===== config.mk =====
export PLATFORM = ihp-sg13g2
export DESIGN_NAME = execution_sequencer
export DESIGN_NICKNAME = d
export VERILOG_FILES = /design/src/rtl/execution_sequencer.sv
export SDC_FILE = /design/constraint.sdc
export NUM_CORES = 1
export LEC_CHECK = 0
export BUFFER_PORTS_ARGS = -buffer_cell sg13g2_buf_2
export CAP_MARGIN = 20
export CORE_AREA = 18 18 192 195
export CTS_BUF_LIST = sg13g2_buf_4 sg13g2_buf_8
export DETAILED_ROUTE_END_ITERATION = 10
export DIE_AREA = 0 0 210 213
export PLACE_DENSITY_LB_ADDON = 0.05
export SETUP_SLACK_MARGIN = 0.05
export SKIP_LAST_GASP = 1
export SYNTH_ARGS = -nofsm -noshare
export SYNTH_HDL_FRONTEND = slang
export SYNTH_SLANG_ARGS = --single-unit

===== constraint.sdc =====
create_clock -name clock -period 1.3 [get_ports clock]
set_input_delay 0.065 -clock clock [delete_from_list [all_inputs] [get_ports clock]]
set_output_delay 0.065 -clock clock [all_outputs]
set_load 0.05 [all_outputs]

===== src/rtl/execution_sequencer.sv =====
// Instruction-level sequencer: fetch/decode/execute control with a micro-call return stack.
// The PC, microcode address, stack level, state and every strobe are registers.
module execution_sequencer #(
    parameter int unsigned ADDRESS_WIDTH = 16,
    parameter int unsigned UADDR_WIDTH = 16,
    parameter int unsigned STACK_DEPTH = 4,
    parameter logic [ADDRESS_WIDTH-1:0] RESET_PC = '0
) (
    input  logic                               clock,
    input  logic                               reset,
    input  logic                               enable,
    input  logic                               halt,
    input  logic                               resume,
    input  logic                               fetch_ready,
    input  logic [UADDR_WIDTH-1:0]             entry_address,
    input  logic                               finish,
    input  logic                               jump_taken,
    input  logic [ADDRESS_WIDTH-1:0]           jump_address,
    input  logic                               call,
    input  logic [UADDR_WIDTH-1:0]             call_target,
    input  logic                               ret,
    input  logic                               stall,
    output logic [ADDRESS_WIDTH-1:0]           program_counter,
    output logic [UADDR_WIDTH-1:0]             microcode_address,
    output logic                               microcode_rom_read_enable,
    output logic                               fetch_request,
    output logic                               instruction_done,
    output logic [$clog2(STACK_DEPTH+1)-1:0]   stack_level,
    output logic [2:0]                         state,
    output logic                               halted,
    output logic                               fault
);

    localparam int unsigned LW = $clog2(STACK_DEPTH + 1);
    localparam int unsigned IW = (STACK_DEPTH > 1) ? $clog2(STACK_DEPTH) : 1;
    localparam int unsigned SLOTS = 1 << IW;
    localparam logic [LW-1:0] FULL_LEVEL = LW'(STACK_DEPTH);

    typedef enum logic [2:0] {
        S_IDLE    = 3'd0,
        S_FETCH   = 3'd1,
        S_DECODE  = 3'd2,
        S_EXECUTE = 3'd3,
        S_HALTED  = 3'd4,
        S_FAULT   = 3'd5
    } state_t;

    state_t state_q;
    state_t state_d;

    logic [UADDR_WIDTH-1:0] stack_mem [SLOTS];

    logic exec_go;
    logic do_finish;
    logic do_ret;
    logic do_call;
    logic stack_empty;
    logic stack_full;
    logic push_en;

    // Execute-cycle priority: finish beats ret beats call; stall masks everything.
    always_comb begin
        exec_go     = (state_q == S_EXECUTE) && !stall;
        do_finish   = exec_go && finish;
        do_ret      = exec_go && !finish && ret;
        do_call     = exec_go && !finish && !ret && call;
        stack_empty = (stack_level == '0);
        stack_full  = (stack_level == FULL_LEVEL);
        push_en     = do_call && !stack_full;
    end

    always_comb begin
        state_d = state_q;
        case (state_q)
            S_IDLE:    if (enable) state_d = S_FETCH;
            S_FETCH:   if (fetch_ready) state_d = S_DECODE;
            S_DECODE:  state_d = halt ? S_HALTED : S_EXECUTE;
            S_EXECUTE: begin
                if (do_finish)                   state_d = enable ? S_FETCH : S_IDLE;
                else if (do_ret && stack_empty)  state_d = S_FAULT;
                else if (do_call && stack_full)  state_d = S_FAULT;
            end
            S_HALTED:  if (resume) state_d = S_FETCH;
            S_FAULT:   state_d = S_FAULT;
            default:   state_d = S_FAULT;
        endcase
    end

    always_ff @(posedge clock or posedge reset) begin
        if (reset) begin
            state_q                   <= S_IDLE;
            program_counter           <= RESET_PC;
            microcode_address         <= '0;
            stack_level               <= '0;
            microcode_rom_read_enable <= 1'b0;
            fetch_request             <= 1'b0;
            instruction_done          <= 1'b0;
            halted                    <= 1'b0;
            fault                     <= 1'b0;
        end else begin
            state_q                   <= state_d;
            fetch_request             <= (state_d == S_FETCH);
            microcode_rom_read_enable <= (state_d == S_EXECUTE);
            halted                    <= (state_d == S_HALTED);
            fault                     <= (state_d == S_FAULT);
            instruction_done          <= do_finish;

            case (state_q)
                S_DECODE: begin
                    if (!halt) begin
                        microcode_address <= entry_address;
                        stack_level       <= '0;
                    end
                end
                S_EXECUTE: begin
                    if (do_finish) begin
                        program_counter <= jump_taken ? jump_address
                                                      : program_counter + ADDRESS_WIDTH'(1);
                        stack_level     <= '0;
                    end else if (do_ret) begin
                        if (!stack_empty) begin
                            microcode_address <= stack_mem[IW'(stack_level - LW'(1))];
                            stack_level       <= stack_level - LW'(1);
                        end
                    end else if (do_call) begin
                        if (!stack_full) begin
                            microcode_address <= call_target;
                            stack_level       <= stack_level + LW'(1);
                        end
                    end else if (exec_go) begin
                        microcode_address <= microcode_address + UADDR_WIDTH'(1);
                    end
                end
                S_HALTED: begin
                    if (resume) program_counter <= program_counter + ADDRESS_WIDTH'(1);
                end
                default: ;
            endcase
        end
    end

    // Return-address storage needs no reset; stack_level defines which entries are live.
    always_ff @(posedge clock) begin
        if (push_en) stack_mem[IW'(stack_level)] <= microcode_address + UADDR_WIDTH'(1);
    end

    assign state = state_q;

endmodule


* Word-level counts from Yosys, hierarchy flattened
Memory sizes are Yosys's and may differ from the RTL's.
Cells that the tools add are included.
** Word-level totals
- Bits in registers :: 43
- Memory bits (writable) :: 64
- Input port bits :: 59
- Output and inout port bits :: 43
- Word-level logic and storage cells :: 83
- Memories kept :: 1
** Cells by class
- Add/sub/neg operators :: 4
- Equal/unequal tests :: 19
- Multiplexer cells :: 30
- Reductions and logical operators :: 20
** Memories
- stack_mem :: words 4, width 16, read ports 1, clocked after Yosys merged registers in 0, wr ports 1, RTL line 51 : logic [UADDR_WIDTH-1:0] stack_mem [SLOTS];
** Operators with widths (count)
- 16-bit 2-to-1 mux :: 10
- 16-bit one-hot mux with 2 select lines :: 2
- 3-bit 2-to-1 mux :: 13
- 16-bit by 1-bit adder with 16-bit output (second input constant) :: 2
- 4-bit != test (second input constant) :: 5
- 3-bit one-hot mux with 5 select lines :: 1
- 3-bit == test (second input constant) :: 4
- 3-bit by 2-bit == test with 1-bit output (second input constant) :: 3
- 1-bit logical AND :: 9
- 2-bit != test (second input constant) :: 4
- 3-bit by 1-bit == test with 1-bit output (second input constant) :: 2
- 3-bit logical NOT :: 2
- 3-bit one-hot mux with 2 select lines :: 1
- 6-bit AND reduction :: 1
- 5-bit AND reduction :: 1
- 1-bit logical NOT :: 4
- 2-bit nonzero test :: 2
- 3-bit by 1-bit adder with 3-bit output (second input constant) :: 1
- 1-bit 2-to-1 mux :: 3
- 3-bit != test (second input constant) :: 1
- 3-bit AND reduction :: 1
- 3-bit by 1-bit subtractor with 3-bit output (second input constant) :: 1

* Depth between registers and ports, before layout
Gate-level depths: netlist of the first run.
- Word-level depth :: 11
- Depth in mapped cells :: 9
- Mapped depth without buffers :: 5

* Worst setup path after synthesis of the first run
No wires, ideal clock.
- Kind :: reg-to-reg
- Start point :: register state_q[1] (netlist: state[1])
- End point :: register stack_level[2]
- Setup time :: 0.121 ns
- Arrival :: 1.310 ns
- Data required time :: 1.179 ns
- Path slack :: -0.131 ns
- Stages on the path, launching flop included :: 8
- Buffers on the path :: 2
- Clock period less this slack :: 1.431 ns
- Cell sequence :: dfrbpq_1 buf_4 nand2b_1 buf_4 nor4_2 mux2_1 nor4_1 nand3b_1
** On the way
- Longest elaborated chain between the ends :: 7
- Elaborated cells between the ends (all ways) :: 17
- Those cells by class :: eq/ne (6); mux (3); reduce/logical (8)
** RTL lines
- start: declaration :: RTL line 48 : state_t state_q;
- start signal: assignment :: RTL line 101 : state_q <= state_d;
- 3-bit by 2-bit == test with 1-bit output :: RTL line 63, 108
- 1-bit logical AND :: RTL line 63 : exec_go = (state_q == S_EXECUTE) && !stall;
- 1-bit logical AND :: RTL line 65, 66
- 1-bit logical AND, on equally long branches :: RTL line 66, 65
- 1-bit logical AND / 3-bit 2-to-1 mux (equally long branches) :: RTL line 66, 120
- 4-bit != test (no source line) / 3-bit 2-to-1 mux (equally long branches)
- 5-bit AND reduction (no source line) / 3-bit one-hot mux with 2 select lines (equally long branches)
- end signal: assignment :: RTL line 123 : stack_level <= stack_level - LW'(1);
- end signal: assignment :: RTL line 128 : stack_level <= stack_level + LW'(1);
- end: declaration :: RTL line 28 : output logic [$clog2(STACK_DEPTH+1)-1:0] stack_level,
Several ways; a longest one is shown, not always the timed one.
A chain may end at the register's enable or synchronous reset.

* Final worst setup path of the first run
- Start point :: register state_q[0] (netlist: state[0])
- End point :: register microcode_address[1]
** On the way
- Longest elaborated chain between the ends :: 9
- Elaborated cells between the ends (all ways) :: 19
- Those cells by class :: eq/ne (7); mux (4); reduce/logical (8)
** RTL lines
- 3-bit by 2-bit == test with 1-bit output :: RTL line 63, 108
- 1-bit logical AND :: RTL line 63
- 1-bit logical AND :: RTL line 65, 66
- 1-bit logical AND (2 in a row) :: RTL line 66 : do_call = exec_go && !finish && !ret && call;
- 16-bit 2-to-1 mux :: RTL line 125 : end else if (do_call) begin
- 16-bit 2-to-1 mux :: RTL line 120 : end else if (do_ret) begin
- 16-bit 2-to-1 mux :: RTL line 116 : if (do_finish) begin
- 16-bit one-hot mux with 2 select lines :: RTL line 108 : case (state_q)
- end signal: assignment :: RTL line 111 : microcode_address <= entry_address;
- end signal: assignment :: RTL line 122 : microcode_address <= stack_mem[IW'(stack_level - LW'(1))];
- end signal: assignment :: RTL line 127 : microcode_address <= call_target;
- end: declaration :: RTL line 24 : output logic [UADDR_WIDTH-1:0] microcode_address,
Several ways; a longest one is shown, not always the timed one. The select of a mux whose other input is x is not followed.

==> results of run 1 <==
==> final cells by class <==
cell class	instances	area, sq um	area share, %
Inverter	28	152	1.07
Tie cell	64	464	3.27
Clock buffer	17	401	2.82
Clock inverter	15	81.6	0.575
Multi-Input combinational cell	473	5110	36.0
Sequential cell	107	5280	37.2
Timing Repair Buffer	287	2720	19.1
==> layer usage <==
metal / track usage [%] / up-vias / routed length, um
Metal5: 0 / - / 0
Metal4: 0.130 / 0 / 656
Metal3: 12.8 / 96 / 12000
Metal2: 20.5 / 2697 / 14900
Metal1: - / 3013 / -
==> tightest hold or removal path: stages <==
cell and delay [ps]:
buf_2 60, nand3_1 40, nand3_1 80
==> timing repair <==
item,4_1_cts,5_1_grt
gates resized for setup,4,49
pin swaps,5,28
endpoints found under the setup margin,34,102
setup buffers,8,36
==> registers in the layout, summed over array words and instances, names as in the netlist, 3 cells and up <==
name,flops
microcode_address,16
program_counter,16
stack_level,3
stack_mem,64
state,3
==> power groups by stage <==
stage	combinational [uW]	sequential, uW	clock [uW]
finish	4830	5960	1870
global route	5230	6020	2040
CTS	4590	5990	1930
detailed placement	4530	6040	0
global placement	4530	6030	0
floorplan	2260	6920	0
==> stage by stage <==
| step | worst slack, ps | power, uW | std cells |
|---|---|---|---|
| 4_1_cts | 51.3 | 12500 | 955 |
| 3_5_place_dp | -100 | 10600 | 915 |
| 6_report | 44.8 | 12700 | 991 |
| 2_1_floorplan | -19.7 | 9180 | 732 |
| 5_1_grt | -0.933 | 13300 | 991 |
| 3_3_place_gp | -46.4 | 10600 | 913 |
==> path summary, 6_finish.rpt <==
kind / end / slack, ps
max: microcode_address[1] / 40
min: microcode_address[4] / 60
max reg2reg: microcode_address[1] / 40
min reg2reg: stack_mem[2][9] / 280
max in group asynchronous: microcode_address[9] / 720
min in group asynchronous: program_counter[8] / 190
==> cells by family (layout without fill, tap and decap cells) <==
group | after synthesis | in the layout | share of synthesized area [%]
compound gates | 194 | 194 | 17.2
other cells | 1 | 64 | 0.0656
xor+xnor | 20 | 20 | 2.62
simple gates | 238 | 238 | 19.1
buf+inv | 88 | 347 | 7.40
mux | 21 | 21 | 6.33
flops | 107 | 107 | 47.4
==> placed cells by master (no fill, tap or decap), types with 5 or more instances in the layout <==
cell        n
mux4_1     16
dfrbpq_1   86
a221oi_1    8
nand3_1    22
nand2_1    91
nor3_1      6
and2_1     10
dfrbpq_2   21
nor4_2      8
tiehi      64
xor2_1      5
nand3b_1    7
a21oi_1    25
buf_1     120
buf_4      18
a22oi_1    23
o21ai_1   120
nand4_1    12
a21o_1     13
nor2_1     29
buf_8      28
nand2b_1   20
xnor2_1    15
buf_2     136
nor2b_1     5
inv_1      43
mux2_1      5
==> out/qor.yml, run 1 <==
synth_area_leaders: "dfrbpq_1 47%, o21ai_1 9.8%, nand2_1 6.0%"
clk_pin_slew_worst_paths_ps: 40
hold_viol_final: 0
die_h_um: 213
cts_tree: "built"
internal_power_uw: 8500
min-delay-start: "entry_address[4]"
syn_area_per_cell_sq_um: 16.5
antenna_found_initial: 0
core-area_sq_um: 30200
gp_congestion: 0.534
fin_crit_ps: 1260
r2r_start: "state[0]"
root_buffer: "buf_8"
routed_wl_um: 27500
cp_slowest_cell: "a221oi_1"
criticalPathCategory: "flop to flop"
num_vias: 5806
synth_top_cell_by_area: "dfrbpq_1"
ant_nets: 0
fin_hold_ws_ps: 56.8
cts_hold_buf: 0
path_cells: "buf_2 > or2_1 > a221oi_1 > buf_4 > buf_8 > o21ai_1 > a21o_1"
min_period_over_period_pct: 96.6
num_antenna_cells: 0
synthTopCellsByCount: "120 x o21ai_1, 107 x dfrbpq_1, 91 x nand2_1"
status: "complete, but fails checks"
drive_gt1_share_pct: 23.4
r2r_cells: 7
clockPowerShare_pct: 14.8
yosysWarnings: 1
grt.total_usage_pct: 8.11
yosysMostFrequentCell: "o21ai_1"
drt-wirelength-per-cell_um: 27.8
fillers: 1873
utilization_pct: 47.0
clock_path_buffers: 2
port_buffers: 101
drv_slew: 0
drc_errors: 0
drt_iter0_drc: 267
nets: 1037
grt_pass1_vias: 5779
finalInstanceArea_sq_um: 14200
synthCells: 669
seqPwrFrac_pct: 47.1
taps: 0
synth_top_area_share_pct: 47.4
routed_via_density: 5.86
ys_ff_latch: 107
cp-end-kind: "flop"
maxCapViolCount: 0
seq_area_frac_synth_pct: 47.4
finalSetupTns_ps: 0
synthFlopType: "dfrbpq_1"
fin_skew_ps: 6.06
crit_family: "compound AO/OA/AOI/OAI gates"
area_growth_pct: 28.3
place_area_sq_um: 13200
ys_types: 36
ioPinCount: 102
fp.dieW_um: 210
crit_arrival_ps: 1380
net-switching-power_uw: 4170
grt_max_degree: 17
rows: 46
rsz0062_at_grt: "true"
combPwrFrac_pct: 38.2
irDropWorstVdd_mv: 14.6
p_sw_share_pct: 32.9
startpoint: "state[0]"
fmax_mhz: 797
clk_latency_ps: 240
drv_fanout: 1
worst_pin_slew_ps: 271
crit_buf_inv: 3
drt-pass1-iter-count: 4
finalSetupViolations: 0
syn-cell-area_sq_um: 11100
slew_headroom_pct: 89.2
initial_utilization_pct: 36.6
htreeDepth: 4
grt_pass1_wl_um: 41000
violations: "max-fanout violations"
leakagePower_uw: 1.06
cp.depth: 7
worstSetupStartpointType: "flop"
cp_slowest_stage_delay_ps: 250
hpwl_um: 22000
required_ps: 1420
min_path_cells: 3
cp_max_fo: 6
powerDensity_nw_per_um2: 892
cts.sink_count: 107
dieArea_sq_um: 44700
grt_remaining_overflow: 0
cts_buffers: 17
hold_class: "input pin to flop"
Power figures use the tool's default switching activity.
==> inputs of run 2 (changes only) <==
Settings changed: RECOVER_POWER from default to 50.
==> run 2 against run 1 <==
Effect of this change:
- the run still ends with max-fanout violations unresolved
- clock power barely moved
- fmax fell by 0.23%
- register-to-register slack barely moved
- non-clock buffer count did not move
==> out/qor.yml, run 2 (synthesis gave the netlist of run 1 again) <==
status: "complete, but fails checks"
violations: "max-fanout violations"
rsz0062_at_grt: "true"
wl_metal4_um: 745  # +14%
gp_congestion: 0.534  # unchanged
antenna_found_initial: 0  # unchanged
slew_headroom_pct: 89.5  # +0.30 points
rows: 46  # unchanged
mostFrequentLayoutCells: "167 x buf_1, 120 x o21ai_1, 91 x nand2_1, 90 x buf_2, 86 x dfrbpq_1"
criticalPathCategory: "flop to flop"
r2r_start: "state[0]"
net-switching-power_uw: 4140  # -0.52%
hold_class: "input pin to flop"
grt.total_usage_pct: 8.11  # unchanged
hold_viol_final: 0  # unchanged
drc_errors: 0  # unchanged
core-area_sq_um: 30200  # unchanged
drive_gt1_share_pct: 18.6  # -4.8 points
startpoint: "state[0]"
finalInstanceArea_sq_um: 14100  # -0.73%
drt-wirelength-per-cell_um: 27.7  # -0.40%
finalSetupViolations: 0  # unchanged
taps: 0  # unchanged
grt_remaining_overflow: 0  # unchanged
cts.sink_count: 107  # unchanged
routed_wl_um: 27400  # -0.40%
routed_via_density: 5.84  # -0.40%
maxCapViolCount: 0  # unchanged
cts_tree: "built"
clockPowerShare_pct: 15.0  # +0.2 points
cp_slowest_stage_delay_ps: 250  # about the same
fillers: 1895  # +1.2%
largest_reg_flops: 64  # unchanged
clock_path_buffers: 2  # unchanged
initial_utilization_pct: 36.6  # unchanged
largest_register: "stack_mem"
drv_slew: 0  # unchanged
min_period_over_period_pct: 96.8  # +0.22 points
powerDensity_nw_per_um2: 888  # -0.46%
irDropWorstVdd_mv: 14.6  # -0.26%
die_h_um: 213  # unchanged
drt_iter0_drc: 260  # -2.6%
required_ps: 1420  # about the same
grt_max_degree: 17  # unchanged
final_common_cell: "buf_1"
route.metal3.wl_um: 12000  # -0.27%
crit_family: "compound AO/OA/AOI/OAI gates"
num_vias: 5783  # -0.40%
dieArea_sq_um: 44700  # unchanged
grt_pass1_vias: 5779  # unchanged
cp_max_fo: 6  # unchanged
p_sw_share_pct: 33.1  # +0.22 points
crit_arrival_ps: 1380  # about the same
hpwl_um: 22000  # unchanged
r2r_cells: 7  # unchanged
ant_nets: 0  # unchanged
r2r-end: "microcode_address[1]"
grt_pass1_wl_um: 41000  # unchanged
num_antenna_cells: 0  # unchanged
clk_pin_slew_worst_paths_ps: 40  # about the same
fmax_mhz: 795  # -0.23%
metal2Wirelength_um: 14700  # -1.1%
fin_skew_ps: 6.76  # +0.699 ps
total_power_uw: 12500  # -1.2%
drt-pass1-iter-count: 4  # unchanged
holdPathEnd: "microcode_address[4]"
root_buffer: "buf_8"
leakagePower_uw: 1.07  # about the same
drv_fanout: 1  # unchanged
ioPinCount: 102  # unchanged
worst_pin_slew_ps: 263  # -7.49 ps
min-delay-start: "entry_address[4]"
cp_slowest_cell: "a221oi_1"
crit_buf_inv: 3  # unchanged
path_cells: "buf_2 > or2_1 > a221oi_1 > buf_4 > buf_8 > o21ai_1 > a21o_1"
area_growth_pct: 27.4
min_path_cells: 3  # unchanged
worstSetupStartpointType: "flop"
rrSetupSlack_ps: 40  # about the same
cp-end-kind: "flop"
nets: 1037  # unchanged
reg_top3: "stack_mem (64), microcode_address (16), program_counter (16)"
fp.dieW_um: 210  # unchanged
combPwrFrac_pct: 37.4  # -0.8 points
seqPwrFrac_pct: 47.6  # +0.5 points
cts_buffers: 17  # unchanged
fin_crit_ps: 1260  # +2.85 ps
port_buffers: 101  # unchanged
internal_power_uw: 8370  # -1.5%
place_area_sq_um: 13200  # unchanged
htreeDepth: 4  # unchanged
clk_latency_ps: 240  # about the same
[run 2: worst min-delay path, stage by stage]
cell	delay [ps]
buf_2	60
nand3_1	40
nand3_1	80
[run 2: layout make-up]
class	instances	area [sq um]	area share, %
Sequential cell	107	5280	37.5
Multi-Input combinational cell	473	5100	36.2
Timing Repair Buffer	287	2620	18.6
Tie cell	64	464	3.29
Clock buffer	17	401	2.84
Inverter	28	152	1.08
Clock inverter	15	81.6	0.579
[run 2: how the worst max path moves through the flow]
stage                           endpoint  depth (start not counted)
finish              microcode_address[1]                          7
global route             stack_mem[3][7]                          7
CTS                     stack_mem[3][10]                          7
detailed placement   program_counter[13]                          8
global placement          stack_level[1]                          7
floorplan            program_counter[15]                          6
[run 2: metal layers]
layer	part of all wire [%]	track usage, %
Metal4	2.7	0.130
Metal5	0	0
Metal3	44	12.8
Metal2	54	20.5
[run 2: per-stage QoR]
stage               utilization, %  TNS, ps  cells  hold slack, ps  setup slack (ps)
floorplan                        -    -43.5    732             195             -19.7
global placement              43.5     -112    913             270             -46.4
detailed placement            43.5     -702    915             277              -100
CTS                           45.4        0    955            39.0              51.3
global route                  46.7   -0.933    991            36.9            -0.933
finish                        46.7        0    991            54.6              42.0
[run 2: power by group through the flow]
stage,logic [uW],clock network [uW],registers [uW]
finish,4690,1880,5950
global route,5100,2040,6020
CTS,4590,1930,5990
detailed placement,4530,0,6040
global placement,4530,0,6030
floorplan,2260,0,6920
[run 2: timing repair]
action	in CTS	in global routing
hold buffers	0	0
resized for setup	4	49
endpoints found under the setup margin	34	102
pin swaps	5	28
setup buffers	8	36
==> inputs of run 3 (changes only) <==
Settings changed: ABC_AREA from default to 1, CORE_AREA 18 18 192 195 to 18 18 183 186, DIE_AREA 0 0 210 213 to 0 0 201 204.
==> run 3 against run 2 <==
Effect of this change:
- the flow finishes with violations (max-fanout violations, negative setup slack)
- clock-buffer cell count unchanged
- combinational power rose by 3%
- wire length fell by 6.1%
- utilization is 6.5 points higher
- non-clock buffer count increased by 10
- critical path depth grew 7
==> out/qor.yml, run 3 <==
final_common_cell: "buf_2"
seq_area_frac_synth_pct: 52.8  # +5.4 points
dieArea_sq_um: 41000  # -8.3%
synth_top_area_share_pct: 52.8  # +5.4 points
fin_skew_ps: 7.01  # +0.249 ps
r2r-end: "stack_mem[1][13]"
initial_utilization_pct: 36.3  # -0.36 points
grt_max_degree: 17  # unchanged
reg_top3: "stack_mem (64), microcode_address (16), program_counter (16)"
largest_register: "stack_mem"
htreeDepth: 4  # unchanged
die_h_um: 204  # -4.2%
setup_ws_ps: -269  # -311 ps
hpwl_um: 19900  # -9.5%
stdcell_count: 982  # -0.91%
clk_pin_slew_worst_paths_ps: 40  # about the same
clk_latency_ps: 240  # about the same
synth_comb_area_leader: "compound AO/OA/AOI/OAI gates"
grt_remaining_overflow: 0  # unchanged
min_path_cells: 3  # unchanged
violations: "max-fanout violations, negative setup slack"
yosys.area_share.simple_pct: 15.2  # -3.9 points
fmax_mhz: 637  # -20%
synth-compound-area-share_pct: 19.0  # +1.8 points
synthCells: 629  # -6.0%
leakagePower_uw: 0.897  # -16%
fillers: 1604  # -15%
root_buffer: "buf_8"
cts_buffers: 17  # unchanged
required_ps: 1420  # about the same
num_antenna_cells: 0  # unchanged
synthTopCellsByCount: "107 x dfrbpq_1, 88 x a21oi_1, 66 x inv_1"
worst_pin_slew_ps: 255  # -7.74 ps
cts_tree: "built"
cts.sink_count: 107  # unchanged
maxCapViolCount: 0  # unchanged
ioPinCount: 102  # unchanged
hold_viol_final: 0  # unchanged
synthMuxAreaShare_pct: 3.84  # -2.5 points
synthFlopType: "dfrbpq_1"
drc_errors: 0  # unchanged
criticalPathCategory: "flop to flop"
rsz0062_at_grt: "true"
ys_types: 27  # -25%
startpoint: "microcode_address[1]"
powerDensity_nw_per_um2: 867  # -2.3%
utilization_pct: 53.2  # +6.5 points
irDropWorstVdd_mv: 11.2  # -23%
port_buffers: 101  # unchanged
num_vias: 5456  # -5.7%
ys_ff_latch: 107  # unchanged
crit_arrival_ps: 1680  # +300 ps
yosysMostFrequentCell: "dfrbpq_1"
synth_top_cell_by_area: "dfrbpq_1"
taps: 0  # unchanged
min_period_over_period_pct: 121  # +24 points
r2r_cells: 14  # +7
area_growth_pct: 46.7
drive_gt1_share_pct: 32.6  # +14 points
fin_hold_ws_ps: 27.3  # -27.3 ps
finalSetupViolations: 85  # +85
largest_reg_flops: 64  # unchanged
grt_pass1_wl_um: 39400  # -3.9%
routed_wl_um: 25700  # -6.1%
drt-wirelength-per-cell_um: 26.2  # -5.3%
rrSetupSlack_ps: -270  # -310 ps
holdPathEnd: "microcode_address[9]"
r2r_start: "microcode_address[1]"
drv_slew: 0  # unchanged
syn-cell-area_sq_um: 9930  # -10%
syn_area_per_cell_sq_um: 15.8  # -4.5%
nets: 1028  # -0.87%
routed_via_density: 5.56  # -4.8%
yosysWarnings: 1  # unchanged
cp_max_fo: 4  # -2
fin_crit_ps: 1570  # +311 ps
grt.total_usage_pct: 8.34  # +0.23 points
mostFrequentLayoutCells: "122 x buf_2, 116 x buf_1, 97 x dfrbpq_1, 70 x inv_1, 64 x tiehi"
drt_iter0_drc: 213  # -18%
gp_congestion: 0.459  # -14%
synth_area_leaders: "dfrbpq_1 53%, a21oi_1 8.0%, a22oi_1 5.5%"
antenna_found_initial: 0  # unchanged
clock_path_buffers: 2  # unchanged
cp-end-kind: "flop"
min-delay-start: "entry_address[9]"
worstSetupStartpointType: "flop"
core-area_sq_um: 27400  # -9.4%
fp.dieW_um: 201  # -4.3%
rows: 44  # -4.3%
slew_headroom_pct: 89.8  # +0.31 points
drt-pass1-iter-count: 5  # +1
ant_nets: 0  # unchanged
synth_xor_area_share_pct: 2.05  # -0.58 points
drv_fanout: 1  # unchanged
status: "complete, but fails checks"
grt_pass1_vias: 5838  # +1.0%
hold_class: "input pin to flop"
dp.cells: 901  # -1.5%
-- run 3: cell type report --
cell class	instances	area [sq um]	area share (%)
flip-flops and latches	107	5260	36.1
multi-input cells	416	4430	30.4
repair buffers	297	3530	24.2
tie cells	64	464	3.19
clock buffers	17	401	2.75
inverters	66	397	2.73
clock inverters	15	81.6	0.560
-- run 3: where the power goes --
| group | internal, uW | switching (uW) |
|---|---|---|
| clock network | 991 | 879 |
| registers | 5550 | 363 |
| logic | 1830 | 3010 |
-- run 3: cells by family (layout without fill, tap and decap cells) --
logic type | count (synthesis) | after routing
buf+inv | 105 | 395
xor+xnor | 14 | 14
other cells | 1 | 64
mux | 21 | 21
compound gates | 195 | 195
flops | 107 | 107
simple gates | 186 | 186
-- run 3: repair_timing --
item                       4_1_cts  5_1_grt
hold buffers                     3        2
pin swaps                       36       43
gates resized for setup         61       55
setup endpoints to repair       99      106
setup buffers                   48       12
hold endpoints to repair         3        2
gates cloned                     0        0
-- run 3: metrics by stage --
step	total power, uW	cell area, sq um	worst slack [ps]	TNS, ps
floorplan	8580	11000	-437	-17630
global placement	10300	12900	-214	-9550
detailed placement	10300	12900	-254	-10890
CTS	12500	14200	-247	-7350
global route	13300	14600	-431	-20050
finish	12600	14600	-269	-9540
-- run 3: critical path, cell delays in order (launching register included) --
cell	delay [ps]
dfrbpq_2	190
nand2_2	60
nor3_2	90
nand4_1	160
buf_4	130
nor3_2	120
nand4_1	120
buf_2	120
buf_2	90
inv_1	30
nand3_1	90
nand2_2	60
buf_2	80
buf_8	70
a21oi_1	60
-- run 3: layer usage --
layer	vias to the layer above	wire, um	global-route usage (%)	part of all wire (%)
Metal2	2513	13500	19.4	53
Metal5	-	111	0	0.43
Metal1	2862	-	-	-
Metal4	8	423	0.0527	1.6
Metal3	73	11600	14.3	45
-- run 3: worst max path at each step --
| stage | cells after the start | end |
|---|---|---|
| 4_1_cts | 12 | microcode_address[14] |
| 6_report | 14 | stack_mem[1][13] |
| 5_1_grt | 14 | microcode_address[15] |
| 3_5_place_dp | 12 | microcode_address[14] |
| 2_1_floorplan | 12 | microcode_address[14] |
| 3_3_place_gp | 15 | microcode_address[15] |
